Note: the PDK is modified. The flow below ran on IHP SG13G2 with a modified .lib file, in which the cells' delays, pin capacitances and power were randomly rescaled. The results are therefore not those of the original IHP SG13G2. The other PDK files (.lef, .gds, wire RC) are unchanged.

==> config.mk <==
export PLATFORM = ihp-sg13g2
export DESIGN_NAME = util_spi_master
export DESIGN_NICKNAME = d
export VERILOG_FILES = /design/src/rtl/util_spi_master.sv
export SDC_FILE = /design/constraint.sdc
export NUM_CORES = 1
export LEC_CHECK = 0
export BUFFER_PORTS_ARGS = -buffer_cell sg13g2_buf_4
export CORE_MARGIN = 20
export CORE_UTILIZATION = 55
export DETAILED_ROUTE_END_ITERATION = 12
export GPL_TIMING_DRIVEN = 0
export LIB_FILES = /design/modified/sg13g2_stdcell_typ_1p20V_25C.lib
export PLACE_DENSITY_LB_ADDON = 0.1
export SLEW_MARGIN = 20
export SYNTH_ARGS = -nofsm -noshare
export SYNTH_HDL_FRONTEND = slang
export SYNTH_SLANG_ARGS = --single-unit
==> constraint.sdc <==
create_clock -name clk -period 1.4 [get_ports clk]
set_input_delay 0.07 -clock clk [delete_from_list [all_inputs] [get_ports clk]]
set_output_delay 0.07 -clock clk [all_outputs]
set_load 0.005 [all_outputs]
==> src/rtl/util_spi_master.sv <==
// rtl/util_spi_master.sv - Parametrised multi-slave SPI master engine
// Purpose: turns a valid/ready word-command stream into SPI transfers on one of
// SLAVE_NUM pin lanes, generating CS, SCLK and MOSI and capturing MISO itself.
// Ports:
//   clk, rstn            system clock, asynchronous active-low reset
//   cmd_valid/cmd_ready  command handshake; payload cmd_sel, cmd_wdata, cmd_last
//   rsp_valid/rsp_rdata  one-cycle pulse carrying the received word
//   busy                 high whenever the engine is not idle
//   cs/sclk/mosi/miso    per-slave SPI lanes (cs active low)
module util_spi_master #(
  parameter int   SLAVE_NUM  = 1,
  parameter int   DATA_WIDTH = 8,
  parameter int   CLK_DIV    = 4,
  parameter logic CPOL       = 1'b0,
  parameter logic CPHA       = 1'b0,
  parameter logic MSB_FIRST  = 1'b1,
  parameter int   CS_SETUP   = 2,
  parameter int   CS_HOLD    = 2,
  localparam int  SEL_W      = (SLAVE_NUM > 1) ? $clog2(SLAVE_NUM) : 1
) (
  input  logic                  clk,
  input  logic                  rstn,
  input  logic                  cmd_valid,
  output logic                  cmd_ready,
  input  logic [SEL_W-1:0]      cmd_sel,
  input  logic [DATA_WIDTH-1:0] cmd_wdata,
  input  logic                  cmd_last,
  output logic                  rsp_valid,
  output logic [DATA_WIDTH-1:0] rsp_rdata,
  output logic                  busy,
  output logic [SLAVE_NUM-1:0]  cs,
  output logic [SLAVE_NUM-1:0]  sclk,
  output logic [SLAVE_NUM-1:0]  mosi,
  input  logic [SLAVE_NUM-1:0]  miso
);

  localparam int DIV_W   = (CLK_DIV > 1) ? $clog2(CLK_DIV) : 1;
  localparam int EDGE_W  = $clog2(2 * DATA_WIDTH);
  localparam int TIM_MAX = (CS_SETUP > CS_HOLD) ? CS_SETUP : CS_HOLD;
  localparam int TIM_W   = (TIM_MAX > 1) ? $clog2(TIM_MAX) : 1;
  localparam logic [SEL_W:0] SLAVE_LIM = (SEL_W + 1)'(SLAVE_NUM);

  // DONE is the single cycle after the final SCLK edge in which the response
  // is registered, so rsp_valid appears one cycle after SCLK returns to idle.
  typedef enum logic [2:0] {IDLE, SETUP, SHIFT, DONE, HOLD, CONT} state_t;
  state_t state, state_nxt;

  logic [SEL_W-1:0]      sel_q;
  logic                  last_q;
  logic [DATA_WIDTH-1:0] tx_q;
  logic [DATA_WIDTH-1:0] rx_q;
  logic                  mosi_q;
  logic                  sclk_q;
  logic [DIV_W-1:0]      div_cnt;
  logic [EDGE_W-1:0]     edge_cnt;
  logic [TIM_W-1:0]      tim_cnt;

  logic accept, div_wrap, last_edge, edge_odd, sample_en, shift_en, miso_act;

  function automatic logic first_bit(input logic [DATA_WIDTH-1:0] d);
    return MSB_FIRST ? d[DATA_WIDTH-1] : d[0];
  endfunction

  function automatic logic [DATA_WIDTH-1:0] shift_out(input logic [DATA_WIDTH-1:0] d);
    return MSB_FIRST ? {d[DATA_WIDTH-2:0], 1'b0} : {1'b0, d[DATA_WIDTH-1:1]};
  endfunction

  assign accept    = cmd_valid & cmd_ready;
  assign div_wrap  = (div_cnt == DIV_W'(CLK_DIV - 1));
  assign last_edge = div_wrap && (edge_cnt == EDGE_W'(2 * DATA_WIDTH - 1));
  // edge_cnt counts completed edges, so the edge about to happen is odd when it is even
  assign edge_odd  = ~edge_cnt[0];
  assign sample_en = (state == SHIFT) && div_wrap && (edge_odd != CPHA);
  // With CPHA=0 the first bit is preloaded, so the final (even) edge must not shift
  assign shift_en  = (state == SHIFT) && div_wrap && (edge_odd == CPHA) && !last_edge;
  assign miso_act  = miso[sel_q];
  assign busy      = (state != IDLE);

  always_ff @(posedge clk or negedge rstn) begin
    if (!rstn) state <= IDLE;
    else       state <= state_nxt;
  end

  always_comb begin
    state_nxt = state;
    case (state)
      IDLE:    if (accept) state_nxt = SETUP;
      SETUP:   if (tim_cnt == TIM_W'(CS_SETUP - 1)) state_nxt = SHIFT;
      SHIFT:   if (last_edge) state_nxt = DONE;
      DONE:    state_nxt = last_q ? HOLD : CONT;
      HOLD:    if (tim_cnt == TIM_W'(CS_HOLD - 1)) state_nxt = IDLE;
      CONT:    if (accept) state_nxt = SHIFT;
      default: state_nxt = IDLE;
    endcase
  end

  always_ff @(posedge clk or negedge rstn) begin
    if (!rstn) begin
      cmd_ready <= 1'b0;
      rsp_valid <= 1'b0;
      rsp_rdata <= '0;
      sel_q     <= '0;
      last_q    <= 1'b0;
      tx_q      <= '0;
      rx_q      <= '0;
      mosi_q    <= 1'b0;
      sclk_q    <= CPOL;
      div_cnt   <= '0;
      edge_cnt  <= '0;
      tim_cnt   <= '0;
    end else begin
      rsp_valid <= 1'b0;
      cmd_ready <= (state_nxt == IDLE) || (state_nxt == CONT);

      if (((state == SETUP) || (state == HOLD)) && (state_nxt == state))
        tim_cnt <= tim_cnt + TIM_W'(1);
      else
        tim_cnt <= '0;

      if (accept) begin
        // In CONT the slave selected at the start of the burst is kept
        if (state == IDLE)
          sel_q <= ({1'b0, cmd_sel} < SLAVE_LIM) ? cmd_sel : '0;
        last_q   <= cmd_last;
        div_cnt  <= '0;
        edge_cnt <= '0;
        if (!CPHA) begin
          mosi_q <= first_bit(cmd_wdata);
          tx_q   <= shift_out(cmd_wdata);
        end else begin
          mosi_q <= 1'b0;
          tx_q   <= cmd_wdata;
        end
      end

      if (state == SHIFT) begin
        if (div_wrap) begin
          div_cnt  <= '0;
          edge_cnt <= edge_cnt + EDGE_W'(1);
          sclk_q   <= ~sclk_q;
        end else begin
          div_cnt <= div_cnt + DIV_W'(1);
        end
      end

      if (shift_en) begin
        mosi_q <= first_bit(tx_q);
        tx_q   <= shift_out(tx_q);
      end

      if (sample_en)
        rx_q <= MSB_FIRST ? {rx_q[DATA_WIDTH-2:0], miso_act} : {miso_act, rx_q[DATA_WIDTH-1:1]};

      if (state == DONE) begin
        rsp_valid <= 1'b1;
        rsp_rdata <= rx_q;
      end
    end
  end

  // Only the held lane is driven; all others sit at their idle levels
  always_comb begin
    cs   = '1;
    sclk = {SLAVE_NUM{CPOL}};
    mosi = '0;
    if (state != IDLE) begin
      cs[sel_q]   = 1'b0;
      sclk[sel_q] = sclk_q;
      mosi[sel_q] = mosi_q;
    end
  end

endmodule
==> ihp-sg13g2_excerpts/config.mk <==
# From ihp-sg13g2/config.mk (excerpt)
# The design's config.mk overrides what is set with ?=.
export DONT_USE_CELLS += \
sg13g2_lgcp_1 \
sg13g2_sighold \
sg13g2_slgcp_1 \
sg13g2_dfrbp_2
export CORE_MARGIN ?= 17.5
export PLACE_DENSITY ?= 0.65
export MIN_ROUTING_LAYER    ?= Metal2
export MAX_ROUTING_LAYER    ?= Metal5
==> ihp-sg13g2_excerpts/tech.lef <==
# From ihp-sg13g2/lef/sg13g2_tech.lef (excerpt)
LAYER Metal2
  TYPE ROUTING ;
  DIRECTION VERTICAL ;
  PITCH 0.48 ;
  WIDTH 0.20 ;
END Metal2
LAYER Metal3
  TYPE ROUTING ;
  DIRECTION HORIZONTAL ;
  PITCH 0.42 ;
  WIDTH 0.20 ;
END Metal3
LAYER Metal4
  TYPE ROUTING ;
  DIRECTION VERTICAL ;
  PITCH 0.48 ;
  WIDTH 0.20 ;
END Metal4
LAYER Metal5
  TYPE ROUTING ;
  DIRECTION HORIZONTAL ;
  PITCH 0.42 ;
  WIDTH 0.20 ;
END Metal5
# From ihp-sg13g2/lef/sg13g2_stdcell.lef (excerpt)
SITE CoreSite
  CLASS CORE ;
  SIZE 0.48 BY 3.78 ;
END CoreSite
==> ihp-sg13g2_excerpts/setRC.tcl <==
# From ihp-sg13g2/setRC.tcl (excerpt)
# kohm/um and pF/um, for estimates until the routed wires are extracted.
set_layer_rc -layer Metal2 -resistance 2.53519E-03 -capacitance 1.69121E-04
set_layer_rc -layer Metal3 -resistance 1.54329E-03 -capacitance 1.82832E-04
set_layer_rc -layer Metal4 -resistance 6.31424E-04 -capacitance 1.66454E-04
set_layer_rc -layer Metal5 -resistance 6.84051E-04 -capacitance 8.57431E-05
set_wire_rc -signal -resistance 2.07259E-03 -capacitance 1.73072E-04
set_wire_rc -clock -resistance 2.48603E-03 -capacitance 1.44812E-04
==> ihp-sg13g2_excerpts/modified/cells.lib <==
/* modified .lib: these are not the original PDK's values */
/* An excerpt, not the whole library; the values are the modified ones that the flow read. Cells:
   for some kinds of gate, the type with the most total area after synthesis of run 1. Some cells of
   the worst setup path after layout of run 1 are included. Delay tables are given for some arcs of
   that path, cut to the rows and columns near its slews and loads. Where several tables fit an
   arc's edges, the slowest sets its delay; tables that set no delay on this path are left out.
   Further tables are examples, with their first few index points only. Other cells, attributes and
   tables are omitted. */
/* /design/modified/sg13g2_stdcell_typ_1p20V_25C.lib (modified) */
library (sg13g2_stdcell_typ_1p20V_25C) {
  delay_model : table_lookup;
  capacitive_load_unit (1,pf);
  leakage_power_unit : "1pW";
  time_unit : "1ns";
  voltage_unit : "1V";
  nom_voltage : 1.2;
  power_lut_template (POWER_7x7ds1) {
    variable_1 : input_transition_time;
    variable_2 : total_output_net_capacitance;
  }
  lu_table_template (TIMING_DELAY_7x7ds1) {
    variable_1 : input_net_transition;
    variable_2 : total_output_net_capacitance;
  }
  power_lut_template (passive_POWER_7x1ds1) {
    variable_1 : input_transition_time;
  }
  cell (sg13g2_a21oi_1) {
    area : 9.072;
    cell_leakage_power : 124.78;
    pin (Y) {
      direction : "output";
      function : "!((A1*A2)+B1)";
      timing () {
        related_pin : "A1";
        timing_sense : negative_unate;
        timing_type : combinational;
        cell_rise (TIMING_DELAY_7x7ds1) {
          index_1 ("0.0186, 0.0966");
          index_2 ("0.001, 0.0234");
          values ( \
            "0.0356518, 0.135814", \
            "0.0552123, 0.160483" \
          );
        }
      }
    }
    pin (A1) {
      direction : "input";
      capacitance : 0.00325503;
      rise_capacitance : 0.00322479;
      fall_capacitance : 0.00328527;
    }
    pin (A2) {
      direction : "input";
      capacitance : 0.00329345;
      rise_capacitance : 0.00334349;
      fall_capacitance : 0.00324341;
    }
    pin (B1) {
      direction : "input";
      capacitance : 0.00310855;
      rise_capacitance : 0.0031847;
      fall_capacitance : 0.00303241;
    }
  }
  cell (sg13g2_buf_1) {
    area : 7.2576;
    cell_leakage_power : 135.69;
    pin (X) {
      direction : "output";
      function : "A";
    }
    pin (A) {
      direction : "input";
      capacitance : 0.00226339;
      rise_capacitance : 0.00229273;
      fall_capacitance : 0.00223405;
    }
  }
  cell (sg13g2_buf_4) {
    area : 14.5152;
    pin (X) {
      direction : "output";
      function : "A";
      timing () {
        related_pin : "A";
        timing_sense : positive_unate;
        timing_type : combinational;
        cell_fall (TIMING_DELAY_7x7ds1) {
          index_1 ("0.0186, 0.0966, 0.174");
          index_2 ("0.001, 0.0936, 0.156");
          values ( \
            "0.0580735, 0.117781, 0.150715", \
            "0.0928559, 0.153501, 0.186581", \
            "0.115808, 0.178394, 0.211444" \
          );
        }
      }
    }
    pin (A) {
      direction : "input";
      capacitance : 0.00370215;
      rise_capacitance : 0.0038592;
      fall_capacitance : 0.00354511;
    }
  }
  cell (sg13g2_dfrbpq_1) {
    area : 48.9888;
    cell_leakage_power : 709.617;
    pin (Q) {
      direction : "output";
      function : "IQ";
      timing () {
        related_pin : "CLK";
        timing_sense : non_unate;
        timing_type : rising_edge;
        cell_fall (TIMING_DELAY_7x7ds1) {
          index_1 ("0.0186, 0.0966");
          index_2 ("0.001, 0.0234, 0.039, 0.0648");
          values ( \
            "0.120342, 0.163112, 0.19011, 0.23467", \
            "0.149677, 0.192545, 0.21965, 0.264187" \
          );
        }
      }
    }
    pin (CLK) {
      direction : "input";
      capacitance : 0.00254811;
      rise_capacitance : 0.0027318;
      fall_capacitance : 0.00233379;
      internal_power () {
        rise_power (passive_POWER_7x1ds1) {
          index_1 ("0.0186, 0.0966");
          values ( \
            "0.0104945, 0.0101275" \
          );
        }
      }
    }
    pin (D) {
      direction : "input";
      capacitance : 0.00130605;
      rise_capacitance : 0.00129677;
      fall_capacitance : 0.00131534;
    }
    pin (RESET_B) {
      direction : "input";
      capacitance : 0.00467973;
      rise_capacitance : 0.00468886;
      fall_capacitance : 0.00467211;
    }
    ff (IQ,IQN) {
      clear : "RESET_B'";
      clocked_on : "CLK";
      next_state : "D";
    }
  }
  cell (sg13g2_inv_1) {
    area : 5.4432;
    cell_leakage_power : 88.8345;
    pin (Y) {
      direction : "output";
      function : "!(A)";
      timing () {
        related_pin : "A";
        timing_sense : negative_unate;
        timing_type : combinational;
        cell_rise (TIMING_DELAY_7x7ds1) {
          index_1 ("0.0186, 0.0966");
          index_2 ("0.001, 0.0234, 0.039");
          values ( \
            "0.0143953, 0.0594278, 0.0896959", \
            "0.0278834, 0.0891653, 0.120639" \
          );
        }
      }
    }
    pin (A) {
      direction : "input";
      capacitance : 0.00237998;
      rise_capacitance : 0.00242294;
      fall_capacitance : 0.00233704;
    }
  }
  cell (sg13g2_mux2_1) {
    area : 18.144;
    cell_leakage_power : 376.899;
    pin (X) {
      direction : "output";
      function : "(!S*A0)+(S*A1)";
      timing () {
        related_pin : "S";
        timing_sense : negative_unate;
        timing_type : combinational;
        when : "(A0 * !A1)";
        cell_fall (TIMING_DELAY_7x7ds1) {
          index_1 ("0.3294, 0.6408, 1.263");
          index_2 ("0.001, 0.0234, 0.039");
          values ( \
            "0.221544, 0.286865, 0.3228", \
            "0.265733, 0.331078, 0.367107", \
            "0.326936, 0.392991, 0.428982" \
          );
        }
      }
      internal_power () {
        related_pin : "S";
        rise_power (POWER_7x7ds1) {
          index_1 ("0.0186, 0.0966");
          index_2 ("0.001, 0.0234");
          values ( \
            "0.00753372, 0.00784962", \
            "0.00745791, 0.00775779" \
          );
        }
      }
    }
    pin (A0) {
      direction : "input";
      capacitance : 0.00264152;
      rise_capacitance : 0.00268186;
      fall_capacitance : 0.00260118;
    }
    pin (A1) {
      direction : "input";
      capacitance : 0.00274038;
      rise_capacitance : 0.00278056;
      fall_capacitance : 0.0027002;
    }
    pin (S) {
      direction : "input";
      capacitance : 0.00479779;
      rise_capacitance : 0.00484176;
      fall_capacitance : 0.00475383;
    }
  }
  cell (sg13g2_nand3_1) {
    area : 9.072;
    cell_leakage_power : 134.265;
    pin (Y) {
      direction : "output";
      function : "!(A*B*C)";
      internal_power () {
        related_pin : "C";
        rise_power (POWER_7x7ds1) {
          index_1 ("0.0186, 0.0966");
          index_2 ("0.001, 0.0234");
          values ( \
            "0.00218867, 0.00219976", \
            "0.00199109, 0.00210047" \
          );
        }
      }
    }
    pin (A) {
      direction : "input";
      capacitance : 0.00259179;
      rise_capacitance : 0.00262417;
      fall_capacitance : 0.00255942;
    }
    pin (B) {
      direction : "input";
      capacitance : 0.00270854;
      rise_capacitance : 0.00280342;
      fall_capacitance : 0.00261366;
    }
    pin (C) {
      direction : "input";
      capacitance : 0.00268125;
      rise_capacitance : 0.00279023;
      fall_capacitance : 0.00257228;
    }
  }
  cell (sg13g2_nand3b_1) {
    area : 12.7008;
    pin (Y) {
      direction : "output";
      function : "!(!A_N*B*C)";
      timing () {
        related_pin : "A_N";
        timing_sense : positive_unate;
        timing_type : combinational;
        cell_fall (TIMING_DELAY_7x7ds1) {
          index_1 ("0.0186, 0.0966, 0.174");
          index_2 ("0.001, 0.0234");
          values ( \
            "0.0548266, 0.154121", \
            "0.0775505, 0.176859", \
            "0.091535, 0.190896" \
          );
        }
      }
    }
    pin (A_N) {
      direction : "input";
      capacitance : 0.0020003;
      rise_capacitance : 0.00202727;
      fall_capacitance : 0.00197333;
    }
    pin (B) {
      direction : "input";
      capacitance : 0.00267578;
      rise_capacitance : 0.00277091;
      fall_capacitance : 0.00258064;
    }
    pin (C) {
      direction : "input";
      capacitance : 0.00269086;
      rise_capacitance : 0.00280004;
      fall_capacitance : 0.00258168;
    }
  }
  cell (sg13g2_nor2b_1) {
    area : 9.072;
    cell_leakage_power : 149.797;
    pin (Y) {
      direction : "output";
      function : "!(A+!B_N)";
    }
    pin (A) {
      direction : "input";
      capacitance : 0.00257266;
      rise_capacitance : 0.00263769;
      fall_capacitance : 0.00250763;
    }
    pin (B_N) {
      direction : "input";
      capacitance : 0.00199402;
      rise_capacitance : 0.00202059;
      fall_capacitance : 0.00196745;
    }
  }
  cell (sg13g2_nor4_2) {
    area : 21.7728;
    pin (Y) {
      direction : "output";
      function : "!(A+B+C+D)";
      timing () {
        related_pin : "C";
        timing_sense : negative_unate;
        timing_type : combinational;
        cell_rise (TIMING_DELAY_7x7ds1) {
          index_1 ("0.0186, 0.0966, 0.174");
          index_2 ("0.0468, 0.078");
          values ( \
            "0.417817, 0.628081", \
            "0.447597, 0.658497", \
            "0.475285, 0.686458" \
          );
        }
      }
    }
    pin (A) {
      direction : "input";
      capacitance : 0.00506781;
      rise_capacitance : 0.00500927;
      fall_capacitance : 0.00512635;
    }
    pin (B) {
      direction : "input";
      capacitance : 0.0050311;
      rise_capacitance : 0.00501583;
      fall_capacitance : 0.00504636;
    }
    pin (C) {
      direction : "input";
      capacitance : 0.00499141;
      rise_capacitance : 0.00501613;
      fall_capacitance : 0.00496669;
    }
    pin (D) {
      direction : "input";
      capacitance : 0.00486989;
      rise_capacitance : 0.00503244;
      fall_capacitance : 0.00470735;
    }
  }
  cell (sg13g2_o21ai_1) {
    area : 9.072;
    cell_leakage_power : 94.98;
    pin (Y) {
      direction : "output";
      function : "!((A1+A2)*B1)";
      timing () {
        related_pin : "A1";
        timing_sense : negative_unate;
        timing_type : combinational;
        cell_rise (TIMING_DELAY_7x7ds1) {
          index_1 ("0.0186, 0.0966");
          index_2 ("0.001, 0.0234");
          values ( \
            "0.0441154, 0.147594", \
            "0.0629299, 0.168981" \
          );
        }
      }
    }
    pin (A1) {
      direction : "input";
      capacitance : 0.00289953;
      rise_capacitance : 0.00297919;
      fall_capacitance : 0.00281987;
    }
    pin (A2) {
      direction : "input";
      capacitance : 0.00287292;
      rise_capacitance : 0.00303368;
      fall_capacitance : 0.00271215;
    }
    pin (B1) {
      direction : "input";
      capacitance : 0.00276028;
      rise_capacitance : 0.00283767;
      fall_capacitance : 0.00268289;
    }
  }
  cell (sg13g2_or2_1) {
    area : 9.072;
    cell_leakage_power : 110.299;
    pin (X) {
      direction : "output";
      function : "(A+B)";
      timing () {
        related_pin : "A";
        timing_sense : positive_unate;
        timing_type : combinational;
        cell_rise (TIMING_DELAY_7x7ds1) {
          index_1 ("0.0186, 0.0966");
          index_2 ("0.001, 0.0234, 0.039");
          values ( \
            "0.0496027, 0.10766, 0.145881", \
            "0.0823068, 0.140825, 0.179092" \
          );
        }
      }
    }
    pin (A) {
      direction : "input";
      capacitance : 0.00229594;
      rise_capacitance : 0.00228715;
      fall_capacitance : 0.00230472;
    }
    pin (B) {
      direction : "input";
      capacitance : 0.00213632;
      rise_capacitance : 0.00218453;
      fall_capacitance : 0.0020881;
    }
  }
  cell (sg13g2_xnor2_1) {
    area : 14.5152;
    cell_leakage_power : 210.348;
    pin (Y) {
      direction : "output";
      function : "!(A^B)";
      timing () {
        related_pin : "A";
        timing_sense : non_unate;
        timing_type : combinational;
        cell_rise (TIMING_DELAY_7x7ds1) {
          index_1 ("0.0186, 0.0966");
          index_2 ("0.001, 0.0234, 0.039");
          values ( \
            "0.0669072, 0.22929, 0.339907", \
            "0.100783, 0.268857, 0.379921" \
          );
        }
      }
    }
    pin (A) {
      direction : "input";
      capacitance : 0.00590288;
      rise_capacitance : 0.00593773;
      fall_capacitance : 0.00586803;
    }
    pin (B) {
      direction : "input";
      capacitance : 0.00534273;
      rise_capacitance : 0.00536509;
      fall_capacitance : 0.00532036;
    }
  }
}
# results with the modified .lib
Word-level counts from Yosys, hierarchy flattened

Cells that the tools add are included.

$add $sub $neg: 3
Order comparisons: 3
Equal/unequal tests: 9
Muxes and demuxes: 25
Bitwise operators: 6
Reduce and logical (&&, ||, !) cells: 17

Operators with widths:

| kind                | count |
|---|---|
| $pmux 3 s6          | 1 |
| $mux 8              | 2 |
| $mux 3              | 5 |
| $mux 4              | 3 |
| $mux 1              | 11 |
| $eq 3x3->1 const B  | 3 |
| $logic_and 1x1->1   | 7 |
| $eq 3x2->1 const B  | 2 |
| $logic_not 3->1     | 2 |
| $mux 2              | 3 |
| $add 4x1->4 const B | 1 |
| $eq 4x4->1 const B  | 1 |
| $reduce_and 2->1    | 2 |
| $reduce_bool 2->1   | 2 |
| $and 1x1->1         | 3 |
| $eq 3x1->1 const B  | 1 |
| $eq 3x3->1          | 1 |
| $not 1->1           | 3 |
| $reduce_bool 3->1   | 1 |
| $add 2x1->2 const B | 1 |
| $eq 2x2->1 const B  | 1 |
| $logic_or 1x1->1    | 2 |
| $lt 1x1->1 const B  | 2 |
| $add 1x1->1 const B | 1 |
| 2 further kinds     | 2 |

Register bits after elaboration: 40
Input bits: 14
Output and inout bits: 14
Logic and storage cells: 76

Depth between registers and ports, before layout

Gate-level depths: netlist of run 1.

Depth in word-level cells: 7
Mapped depth: 6
Gate-level depth less buffers: 4

Worst setup path after synthesis of run 1

No wires, ideal clock.

Path kind: reg-to-reg
Start point: reg state[2]
End point: reg mosi_q
Library setup time: 0.095 ns
Data arrival time: 0.896 ns
Required time: 1.305 ns
Path slack: 0.408 ns
Cell stages (with the launch flop): 5
Buffers on the path: 1
Clock period less this slack: 0.992 ns
Cell sequence: dfrbpq_1 -> nand3b_1 -> buf_4 -> nor4_2 -> mux2_1

Longest elaborated chain between the ends: 5
Elaborated cells on any way between the ends: 6
Classes of those cells: eq/ne (1); mux (1); reduce/logical (4)

Ends and longest elaborated chain:

| what                                        | line | text |
|---|---|---|
| start, declared                             | 46   | `state_t state, state_nxt;` |
| start signal, assigned                      | 81   | `else state <= state_nxt;` |
| $eq 3x2->1 (*)                              | 75   | `assign shift_en = (state == SHIFT) && div_wrap && (edge_odd == CPHA) && !last_edge;` |
| $logic_and 1x1->1 (*) (3 in series)         | 75   |  |
| $mux 1 or $reduce_bool 2->1 (tied branches) | --   |  |
| end signal, assigned                        | 128  | `mosi_q <= first_bit(cmd_wdata);` |
| end signal, assigned                        | 147  | `mosi_q <= first_bit(tx_q);` |
| end, declared                               | 52   | `logic mosi_q;` |

Mark *: on every way between the ends. The rest lies on a longest branch, timed or not.
A chain may end at the register's enable or synchronous reset.

Worst setup path in the final report of run 1

Start point: reg state[2]
End point: reg tx_q[5]

Longest elaborated chain between the ends: 5
Elaborated cells on any way between the ends: 6
Classes of those cells: eq/ne (1); mux (1); reduce/logical (4)

Ends and longest elaborated chain:

| what                                        | line | text |
|---|---|---|
| $eq 3x2->1 (*)                              | 75   |  |
| $logic_and 1x1->1 (*) (3 in series)         | 75   |  |
| $mux 8 or $reduce_bool 2->1 (tied branches) | --   |  |
| end signal, assigned                        | 129  | `tx_q <= shift_out(cmd_wdata);` |
| end signal, assigned                        | 132  | `tx_q <= cmd_wdata;` |
| end signal, assigned                        | 148  | `tx_q <= shift_out(tx_q);` |
| end, declared                               | 50   | `logic [DATA_WIDTH-1:0] tx_q;` |

Marks and branches as above.

The excerpt's cells in the synthesized netlist of run 1

Cells by type:

| library cell                  | count | area of all instances (sq um) |
|---|---|---|
| dfrbpq_1                      | 38    | 1,861.6 |
| mux2_1                        | 32    | 580.6 |
| nand3_1                       | 7     | 63.5 |
| nor2b_1                       | 6     | 54.4 |
| o21ai_1                       | 5     | 45.4 |
| xnor2_1                       | 3     | 43.5 |
| inv_1                         | 6     | 32.7 |
| buf_1                         | 4     | 29.0 |
| a21oi_1                       | 3     | 27.2 |
| nand3b_1                      | 2     | 25.4 |
| nor4_2                        | 1     | 21.8 |
| buf_4                         | 1     | 14.5 |
| or2_1                         | 1     | 9.1 |
| types not in the excerpt (10) | 28    | 257.6 |
| all cells                     | 137   | 3,066.3 |

Slew, load and delay along the final worst setup path of run 1

With extracted wires. A load is pins plus wire; the timer also models wire resistance, so a delay can differ from the table's value at that load.

Path kind: reg-to-reg
Launch clock arrival: 0.2049 ns

Arc by arc:

| library cell | timing arc | edges      | wire delay to the input (ns) | input slew (ns) | load (pF) | cell delay (ns) | arrival at the output (ns) |
|---|---|---|---|---|---|---|---|
| dfrbpq_1     | CLK->Q     | rise->fall | 0.0000                       | 0.0385          | 0.0377    | 0.1950          | 0.3998 |
| nand3b_1     | A_N->Y     | fall->fall | 0.0006                       | 0.0940          | 0.0045    | 0.0925          | 0.4929 |
| buf_4        | A->X       | fall->fall | 0.0000                       | 0.0483          | 0.0199    | 0.0836          | 0.5765 |
| nor4_2       | C->Y       | fall->rise | 0.0001                       | 0.0280          | 0.0536    | 0.4663          | 1.0429 |
| mux2_1       | S->X       | rise->fall | 0.0018                       | 0.5571          | 0.0054    | 0.2666          | 1.3112 |

Data arrival time: 1.3113 ns
Required time: 1.5100 ns
Path slack: 0.1987 ns

# results with the modified .lib
==> results of run 1 <==
==> flip-flops by register name (all words and copies together), names as in the netlist, 2 cells and up <==
| register | cells |
|---|---|
| rx_q | 8 |
| state | 3 |
| rsp_rdata | 8 |
| edge_cnt | 4 |
| tx_q | 7 |
| div_cnt | 2 |
==> per-stage QoR <==
step / hold slack [ns] / setup WS [ns]
4_1_cts: 0.00870 / 0.189
5_1_grt: 0.000471 / 0.108
6_report: 0.0111 / 0.199
3_5_place_dp: 0.222 / 0.203
2_1_floorplan: 0.146 / 0.408
3_3_place_gp: 0.216 / 0.220
==> Yosys cell counts, drive strengths merged <==
master / number / area, µm²
dfrbpq: 38 / 1860
mux2: 32 / 581
nand2: 8 / 58.1
nand3: 7 / 63.5
inv: 6 / 32.7
nor2b: 6 / 54.4
buf: 5 / 43.5
nand2b: 5 / 45.4
o21ai: 5 / 45.4
nor2: 4 / 29.0
a21oi: 3 / 27.2
nor3: 3 / 27.2
xnor2: 3 / 43.5
a21o: 2 / 25.4
a22oi: 2 / 21.7
nand3b: 2 / 25.4
nor4: 2 / 32.7
a221oi: 1 / 14.5
nand4: 1 / 10.9
or2: 1 / 9.07
xor2: 1 / 14.5
==> worst max path at each step <==
stage,to
after floorplan,mosi_q
after global placement,tx_q[7]
after detailed placement,tx_q[5]
after CTS,tx_q[5]
after global routing,tx_q[3]
final,tx_q[5]
==> critical path: stages, from the launching register on <==
cell and delay (ns):
dfrbpq_1 0.19, nand3b_1 0.09, buf_4 0.08, nor4_2 0.47, mux2_1 0.27
==> routing by layer <==
layer / wire length, µm / up-vias / track usage
Metal1: - / 606 / -
Metal2: 2740 / 535 / 0.157
Metal3: 2180 / 20 / 0.0869
Metal4: 115 / 0 / 0
Metal5: 0 / - / 0
==> placed cells by master (no fill, tap or decap) <==
cell / Yosys / routed
buf_1: 4 / 14
buf_4: 1 / 36
a21o_1: 2 / 2
mux2_1: 32 / 32
a22oi_1: 2 / 2
buf_2: 0 / 2
or2_1: 1 / 1
nor2_1: 4 / 4
nand2_1: 8 / 8
a221oi_1: 1 / 1
nor4_1: 1 / 1
nand4_1: 1 / 1
inv_1: 6 / 6
nor4_2: 1 / 1
xor2_1: 1 / 1
o21ai_1: 5 / 5
nor2b_1: 6 / 6
xnor2_1: 3 / 3
nor3_1: 3 / 3
dfrbpq_1: 38 / 38
nand2b_1: 5 / 5
nand3b_1: 2 / 2
a21oi_1: 3 / 3
nand3_1: 7 / 7
==> area by class of cell <==
cell class | count | share of cell area
sequential | 38 | 0.508
multi-input combinational | 88 | 0.308
timing repair buffer | 36 | 0.123
clock buffer | 11 | 0.0406
buffer | 5 | 0.0119
inverter | 6 | 0.00891
==> cell families (layout without fill, tap and decap cells) <==
group	after synthesis	in the layout	synth area share
compound gates	13	13	0.0438
xor+xnor	4	4	0.0189
flops	38	38	0.607
mux	32	32	0.189
simple gates	39	39	0.116
buf+inv	11	58	0.0249
==> report_power, final <==
group | switching, mW | internal [mW]
clock | 0.223 | 0.225
combinational | 0.273 | 0.363
sequential | 0.113 | 1.72
==> summary.md, run 1 <==
| Metric | Value |
|---|---|
| Worst Clk Skew | 0.00367 ns |
| First-pass GRT wire length | 8.02 mm |
| Via density | 6.31 |
| Yosys warning total | 1 |
| Reg2Reg Launch Point | state[2] |
| R2R setup slack | 0.20 ns |
| Worst reg2reg endpoint | tx_q[5] |
| DP HPWL | 3.81 mm |
| Post-Route Utilization | 0.686 |
| Max Fclk | 0.832 GHz |
| Root Driver | buf_4 |
| CTS buffer count | 9 |
| Cell count after placement | 173 |
| GRT overflow | 0 |
| Port Buf Inserts | 26 |
| Setup crit end kind | flop |
| CP max FO | 8 |
| Min-delay src | cmd_wdata[0] |
| Ports | 28 |
| DR iter-0 viols | 58 |
| Status | finished, final reports clean |
| Number of tap instances | 0 |
| Max-Cap Viols | 0 |
| Area Overhead vs Synth | 19.5% |
| # H-tree levels | 3 |
| Final Hold Viols | 0 |
| Setup CP Type | reg2reg |
| Die Wd | 115 µm |
| Non-filler cells, final | 184 |
| Nets@finish | 198 |
| RSZ-0062 raised after global routing | no |
| Hold Path Class | in2reg |
| CP arrival | 1.31 ns |
| Initial antenna violation count | 0 |
| Clk buf depth | 2 |
| Register bit total from synthesis | 38 |
| Routed WL per cell | 27.4 µm |
| Resize count post-CTS | 0 |
| Fraction of layout cells with a size suffix above 1 | 0.212 |
| Setup TNS | 0 ns |
| Final Routed Wirelength | 5.04 mm |
| Reg area | 1860 µm² |
| DRT antenna net count | 0 |
| Dpl cell area | 3520 µm² |
| CTS clock-pin slew for the worst setup and hold paths | 0.04 ns |
| Pins over their slew limit | 0 |
| Via count | 1161 |
| VDD IR max | 12.1 mV |
| Hold EP | tx_q[1] |
| Full die area | 13100 µm² |
| P per Cell Area | 797 nW/µm² |
| Worst Path Required | 1.51 ns |
| Clock Latency Late Sink | 0.20 ns |
| Reg2Reg Depth | 4 |
| Cell count after synthesis | 137 |
| Max-fanout violation count | 0 |
| Tcrit/Tclk final | 0.858 |
| Vias in the first global route | 1235 |
| DRC violations left | 0 |
| Register area share after synthesis | 0.607 |
| CTS tree | built |
| Worst hold stages | 3 |
| Mapped Nets | 151 |
| Fillers | 251 |
| Starting Density | 0.574 |
| Setup crit start | state[2] |
| Power Total | 2.92 mW |
| Inserted Diodes | 0 |
| Hold Buf Count CTS | 0 |
| Floorplan row count | 19 |
| Fin crit period | 1.20 ns |
| Cell variety after synth | 23 |
| Startpoint Class | flop |
| Final Cell Area | 3670 µm² |
| Cell Area, Synth | 3070 µm² |
| GPL Wtd Cong | 0.470 |
| All-Layer GR Usage | 0.0588 |
| Post-CTS Setup Bufs | 0 |
| Worst-Margin Slew | 0.557 ns |
| Multi-input gate area | 1130 µm² |
| Rel. slew slack | 0.778 |
| Die height | 115 µm |
| CTS sink cnt | 38 |
| Syn_area_per_cell | 22.4 µm² |
| Pin count of the biggest net entering global routing | 9 |
| First-pass DRT Iterations | 4 |
| Core footprint | 5340 µm² |
| P_leak | 157 nW |
| Setup violators final | 0 |
No activity file was read; power rests on OpenSTA's default activity.
==> inputs of run 2 (changes only) <==
- REMOVE_ABC_BUFFERS: not set -> 1
# results with the modified .lib
==> run 2 against run 1 <==
  * Fmax is 4.2% lower
  * Design area is 0.59% lower
  * Highest routed layer unchanged
  * Critical endpoint is now tx_q[6]
  * Clock skew about the same
==> summary.md, run 2 (same netlist as run 1, synthesis figures left out) <==
| Metric | Value |
|---|---|
| Clk buf depth | 2 (unchanged) |
| First-pass GRT wire length | 7.62 mm (-4.9%) |
| Fin crit period | 1.25 ns (+0.0529 ns) |
| GPL Wtd Cong | 0.464 (-1.4%) |
| Via count | 1107 (-4.7%) |
| Min-delay src | cmd_wdata[0] |
| CP bufs+invs | 1 (unchanged) |
| Largest registers | rsp_rdata: 8 flops, rx_q: 8 flops, tx_q: 7 flops |
| Setup violators final | 0 (unchanged) |
| Fillers | 244 (-2.8%) |
| Root Driver | buf_4 |
| Full die area | 13100 µm² (unchanged) |
| GRT overflow | 0 (unchanged) |
| Metal4 wire length | 62 µm (-46%) |
| Worst-Margin Slew | 0.561 ns (+0.00354 ns) |
| Setup CP Type | reg2reg |
| Core footprint | 5340 µm² (unchanged) |
| Worst hold stages | 3 (unchanged) |
| # H-tree levels | 3 (unchanged) |
| DP HPWL | 3.61 mm (-5.1%) |
| Clock Latency Late Sink | 0.20 ns (about the same) |
| VDD IR max | 4.33 mV (-64%) |
| Floorplan row count | 19 (unchanged) |
| Highest routed layer | Metal4 |
| CTS buffer count | 9 (unchanged) |
| Initial antenna violation count | 0 (unchanged) |
| Tcrit/Tclk final | 0.896 (+0.0378) |
| Area Overhead vs Synth | 18.8% |
| P_leak | 161 nW (+2.6%) |
| Reg2Reg Depth | 4 (unchanged) |
| Status | finished, final reports clean |
| CP peak stage delay | 0.51 ns (+0.04 ns) |
| Max-Cap Viols | 0 (unchanged) |
| Hold Path Class | in2reg |
| Reg power frac | 0.629 (about the same) |
| Final Hold Viols | 0 (unchanged) |
| Starting Density | 0.574 (unchanged) |
| Final worst hold slack | 0.00982 ns (-0.00132 ns) |
| Routed WL per cell | 25.8 µm (-5.7%) |
| Post-Route Utilization | 0.682 (-0.00407) |
| CP max FO | 8 (unchanged) |
| Startpoint Class | flop |
| Vias in the first global route | 1204 (-2.5%) |
| Hold EP | tx_q[1] |
| CP arrival | 1.36 ns (+0.05 ns) |
| P per Cell Area | 797 nW/µm² (about the same) |
| Worst reg2reg endpoint | tx_q[6] |
| R2R setup slack | 0.15 ns (-0.05 ns) |
| Worst Clk Skew | 0.00380 ns (+0.000134 ns) |
| CTS tree | built |
| Max Fclk | 0.797 GHz (-4.2%) |
| All-Layer GR Usage | 0.0544 (-0.00437) |
| Max-fanout violation count | 0 (unchanged) |
| Worst Path Required | 1.51 ns (about the same) |
| Critical path's slowest cell | nor4_2 |
| DRC violations left | 0 (unchanged) |
| DR iter-0 viols | 88 (+52%) |
| Inserted Diodes | 0 (unchanged) |
| RSZ-0062 raised after global routing | no |
| First-pass DRT Iterations | 4 (unchanged) |
| Post-CTS Setup Bufs | 0 (unchanged) |
| DRT antenna net count | 0 (unchanged) |
| WL Metal2 | 2.62 mm (-4.3%) |
| Reg2Reg Launch Point | state[0] |
| CTS sink cnt | 38 (unchanged) |
| Resize count post-CTS | 0 (unchanged) |
| Metal3 Routed Length | 2.01 mm (-7.7%) |
| Nets@finish | 196 (-1.0%) |
| Most common cell after layout, fill and taps aside | dfrbpq_1 |
| Pins over their slew limit | 0 (unchanged) |
| Most frequent cells in the layout | 38 x dfrbpq_1, 35 x buf_4, 32 x mux2_1 |
| Pin count of the biggest net entering global routing | 9 (unchanged) |
| Hold Buf Count CTS | 0 (unchanged) |
| Final Routed Wirelength | 4.70 mm (-6.7%) |
| Port Buf Inserts | 26 (unchanged) |
| Clk pwr share | 0.156 (+0.002) |
| Comb power frac | 0.215 (-0.003) |
| Setup crit end kind | flop |
| Die Wd | 115 µm (unchanged) |
| Setup crit start | state[0] |
| CTS clock-pin slew for the worst setup and hold paths | 0.04 ns (about the same) |
| Fraction of layout cells with a size suffix above 1 | 0.209 (-0.00317) |
| Via density | 6.08 (-3.6%) |
| Die height | 115 µm (unchanged) |
| Ports | 28 (unchanged) |
| Number of tap instances | 0 (unchanged) |
| Sw Ratio | 0.204 (-0.00400) |
| P_int | 2.31 mW (-0.15%) |
| Sequence of cells on the critical path | buf_1 -> nand2b_1 -> nor4_2 -> mux2_1 |
| Largest delay contributor family on the critical path | simple AND/OR/NAND/NOR gates |
| Rel. slew slack | 0.776 (-0.00141) |
| Sw power | 0.593 mW (-2.6%) |
-- run 2: cell types whose count changed in the layout (fill, tap and decap cells not counted) --
cell   delta
buf_4     -1
buf_1     -1
-- run 2: stage by stage --
stage                     setup TNS [ns]  instances  area, µm²  worst slack [ns]  total power [mW]
final                                  0        182       3640             0.146              2.90
after global routing                   0        182       3640            0.0497              3.05
after CTS                              0        182       3640             0.126              2.93
after detailed placement               0        171       3490             0.135              2.47
after global placement            -0.420        158       3400           -0.0529              2.43
after floorplan                        0        132       3020             0.224              2.22
-- run 2: area by class of cell --
| cell class | instances | area, µm² | area share |
|---|---|---|---|
| multi-input cells | 88 | 1130 | 0.310 |
| clock buffers | 11 | 149 | 0.0408 |
| flip-flops and latches | 38 | 1860 | 0.511 |
| repair buffers | 39 | 472 | 0.129 |
| inverters | 6 | 32.7 | 0.00896 |
-- run 2: worst max path at each step --
stage	to	slack [ns]	depth (start not counted)
finish	tx_q[6]	0.15	4
global route	tx_q[6]	0.05	4
CTS	rx_q[4]	0.13	5
detailed placement	rx_q[4]	0.13	5
global placement	rx_q[5]	-0.05	3
floorplan	rx_q[0]	0.22	3
-- run 2: worst min-delay path, stage by stage --
cell,delay [ns]
buf_4,0.05
nand3_1,0.03
a21oi_1,0.03
-- run 2: per-layer routing --
layer | global-route usage | vias up
Metal5 | 0 | -
Metal4 | 0 | 0
Metal3 | 0.0798 | 12
Metal2 | 0.146 | 496
Metal1 | - | 599
-- run 2: power groups by stage --
stage / sequential [mW] / combinational (mW) / clock [mW]
floorplan: 1.83 / 0.394 / 0
global placement: 1.85 / 0.572 / 0
detailed placement: 1.85 / 0.627 / 0
CTS: 1.83 / 0.634 / 0.463
global route: 1.85 / 0.696 / 0.500
finish: 1.83 / 0.623 / 0.452
==> inputs of run 3 (changes only) <==
- ABC_AREA: not set -> 1
- CORE_UTILIZATION: 55 -> 56
# results with the modified .lib
==> run 3 against run 2 <==
  * Clock power rose by 1%
  * Count of clock-buffer cells in the layout did not move
  * Total power fell by 4.8%
  * Clock skew fell by 0.00069 ns
  * First-iteration DRC count rose by 6.8%
  * Sequential share of layout area fell by 1.3 points
  * Critical path depth rose by 7
  * Critical path type unchanged
  * Critical endpoint is now tx_q[2]
==> summary.md, run 3 <==
| Metric | Value |
|---|---|
| Simple-Gate Fraction of Synth Area | 0.232 (+0.116) |
| All-Layer GR Usage | 0.0646 (+0.0102) |
| Largest registers | rsp_rdata: 8 flops, rx_q: 8 flops, tx_q: 7 flops |
| Count leader, synth | nand2_1 |
| Fraction of layout cells with a size suffix above 1 | 0.180 (-0.0285) |
| Syn_area_per_cell | 16.1 µm² (-28%) |
| Setup TNS | 0 ns (unchanged) |
| Routed WL per cell | 22.7 µm (-12%) |
| Fin crit period | 0.968 ns (-0.286 ns) |
| Post-synthesis mux area share | 0.0115 (-0.178) |
| Setup crit end kind | flop |
| DRC violations left | 0 (unchanged) |
| Core footprint | 5340 µm² (unchanged) |
| DRT antenna net count | 0 (unchanged) |
| Full die area | 13200 µm² (+0.54%) |
| Reg area | 1860 µm² (unchanged) |
| Hold Path Class | in2reg |
| Max-Cap Viols | 0 (unchanged) |
| Pin count of the biggest net entering global routing | 9 (unchanged) |
| Inserted Diodes | 0 (unchanged) |
| Largest family of logic cells by synthesized area | simple AND/OR/NAND/NOR gates |
| P per Cell Area | 738 nW/µm² (-7.3%) |
| Max-fanout violation count | 0 (unchanged) |
| Fillers | 251 (+2.9%) |
| Cell Area, Synth | 3150 µm² (+2.7%) |
| DP HPWL | 4.36 mm (+21%) |
| Vias in the first global route | 1474 (+22%) |
| CP peak stage delay | 0.16 ns (-0.35 ns) |
| WL Metal2 | 3.03 mm (+16%) |
| Ports | 28 (unchanged) |
| Pins over their slew limit | 0 (unchanged) |
| Setup violators final | 0 (unchanged) |
| CTS clock-pin slew for the worst setup and hold paths | 0.04 ns (about the same) |
| RSZ-0062 raised after global routing | no |
| CP max FO | 8 (unchanged) |
| GPL Wtd Cong | 0.492 (+6.1%) |
| Floorplan row count | 19 (unchanged) |
| Multi-input gate area | 1000 µm² (-11%) |
| Rel. slew slack | 0.918 (+0.141) |
| CTS tree | built |
| Post-synthesis xor/xnor area fraction | 0.00461 (-0.0143) |
| Initial antenna violation count | 0 (unchanged) |
| Status | finished, final reports clean |
| Metal4 wire length | 47 µm (-24%) |
| Register bit total from synthesis | 38 (unchanged) |
| Post-CTS Setup Bufs | 0 (unchanged) |
| Register area share after synthesis | 0.591 (-0.0158) |
| P_leak | 152 nW (-5.8%) |
| Worst Clk Skew | 0.00311 ns (-0.000695 ns) |
| CP bufs+invs | 5 (+4) |
| Final Routed Wirelength | 5.53 mm (+18%) |
| Worst-Margin Slew | 0.207 ns (-0.354 ns) |
| # H-tree levels | 3 (unchanged) |
| Yosys top cell area share | 0.591 (-0.0158) |
| Metal3 Routed Length | 2.45 mm (+22%) |
| Starting Density | 0.589 (+0.0153) |
| CTS sink cnt | 38 (unchanged) |
| CTS buffer count | 9 (unchanged) |
| Critical path's slowest cell | dfrbpq_1 |
| Port Buf Inserts | 26 (unchanged) |
| Sequence of cells on the critical path | inv_4 -> nand3_1 -> inv_2 -> nand2_2 -> inv_4 -> nand3_1 -> buf_1 -> nand2_2 -> inv_4 -> nand2_1 -> nand3_1 |
| Number of tap instances | 0 (unchanged) |
| Most common cell after layout, fill and taps aside | nand2_1 |
| Root Driver | buf_4 |
| Compound-cell area share of the yosys netlist | 0.0709 (+0.0271) |
| VDD IR max | 4.28 mV (-1.0%) |
| Startpoint Class | flop |
| GRT overflow | 0 (unchanged) |
| Final worst hold slack | 0.0174 ns (+0.00760 ns) |
| Worst Path Required | 1.51 ns (about the same) |
| Area Overhead vs Synth | 18.8% (about the same) |
| Largest delay contributor family on the critical path | simple AND/OR/NAND/NOR gates |
| Via count | 1402 (+27%) |
| CP arrival | 1.08 ns (-0.28 ns) |
| First-pass GRT wire length | 8.99 mm (+18%) |
| Final Hold Viols | 0 (unchanged) |
| Most used DFF post-synth | dfrbpq_1 |
| Die Wd | 115 µm (+0.27%) |
| Most frequent cells in the layout | 54 x nand2_1, 38 x dfrbpq_1, 35 x buf_4 |
| Yosys warning total | 1 (unchanged) |
| Setup CP Type | reg2reg |
| Largest cells by area after synthesis | dfrbpq_1 59%, nand2_1 12%, nand3_1 8.1% |
| Clock Latency Late Sink | 0.20 ns (about the same) |
| Cell count after synthesis | 196 (+43%) |
| DR iter-0 viols | 94 (+6.8%) |
| Synth area leader | dfrbpq_1 |
| Nets@finish | 258 (+32%) |
| Cell variety after synth | 19 (-17%) |
| Max Fclk | 1.03 GHz (+30%) |
| Die height | 115 µm (+0.27%) |
| Via density | 5.75 (-5.5%) |
| Tcrit/Tclk final | 0.691 (-0.205) |
| Clk buf depth | 2 (unchanged) |
| Most frequent cells after synthesis | 54 x nand2_1, 38 x dfrbpq_1, 31 x inv_1 |
| First-pass DRT Iterations | 4 (unchanged) |
## run 3: tightest hold or removal path, cell delays in order
cell	delay, ns
buf_4	0.05
nand3_1	0.03
nand3_1	0.05
## run 3: cells by family (layout without fill, tap and decap cells)
logic type / Yosys count / in the layout
AOI/OAI and AO/OA: 24 / 24
xor gates and xnor gates: 1 / 1
buffers and inverters: 41 / 89
DFF: 38 / 38
muxes: 2 / 2
and+or+nand+nor: 90 / 90
## run 3: path summary, 6_finish.rpt
check	to	start	slack [ns]	cells past startpoint
max reg2reg	tx_q[2]	state[2]	0.43	11
max	tx_q[2]	state[2]	0.43	11
max in group asynchronous	rx_q[4]	rstn	0.80	4
min	tx_q[3]	cmd_wdata[2]	0.02	3
min in group asynchronous	tx_q[6]	rstn	0.16	2
min reg2reg	rx_q[0]	rx_q[0]	0.21	2
## run 3: layout make-up
cell class | count | area share
flip-flops and latches | 38 | 0.498
inverters | 36 | 0.0577
repair buffers | 42 | 0.137
clock buffers | 11 | 0.0398
multi-input cells | 117 | 0.268
## run 3: timing repair
action	CTS	global route
hold buffers	2	0
endpoints found under the hold margin	2	0
resized for setup	0	0
## run 3: layer usage
metal | share of wire | GRT usage
Metal3 | 0.44 | 0.103
Metal5 | 0 | 0
Metal2 | 0.55 | 0.163
Metal4 | 0.0085 | 0
## run 3: where the power goes
part | internal [mW] | switching [mW] | total, mW
Sequential | 1.68 | 0.0729 | 1.75
Combinational | 0.248 | 0.303 | 0.551
Clock | 0.226 | 0.231 | 0.457
## run 3: through the flow
stage                     std cells  worst slack, ns  power (mW)  area [µm²]  utilization
after global routing            244            0.327        2.91        3740        0.700
after CTS                       244            0.407        2.77        3740        0.700
after floorplan                 191            0.646        2.06        3080            -
after global placement          217            0.495        2.26        3460        0.647
final                           244            0.432        2.76        3740        0.700
after detailed placement        231            0.414        2.32        3560        0.666
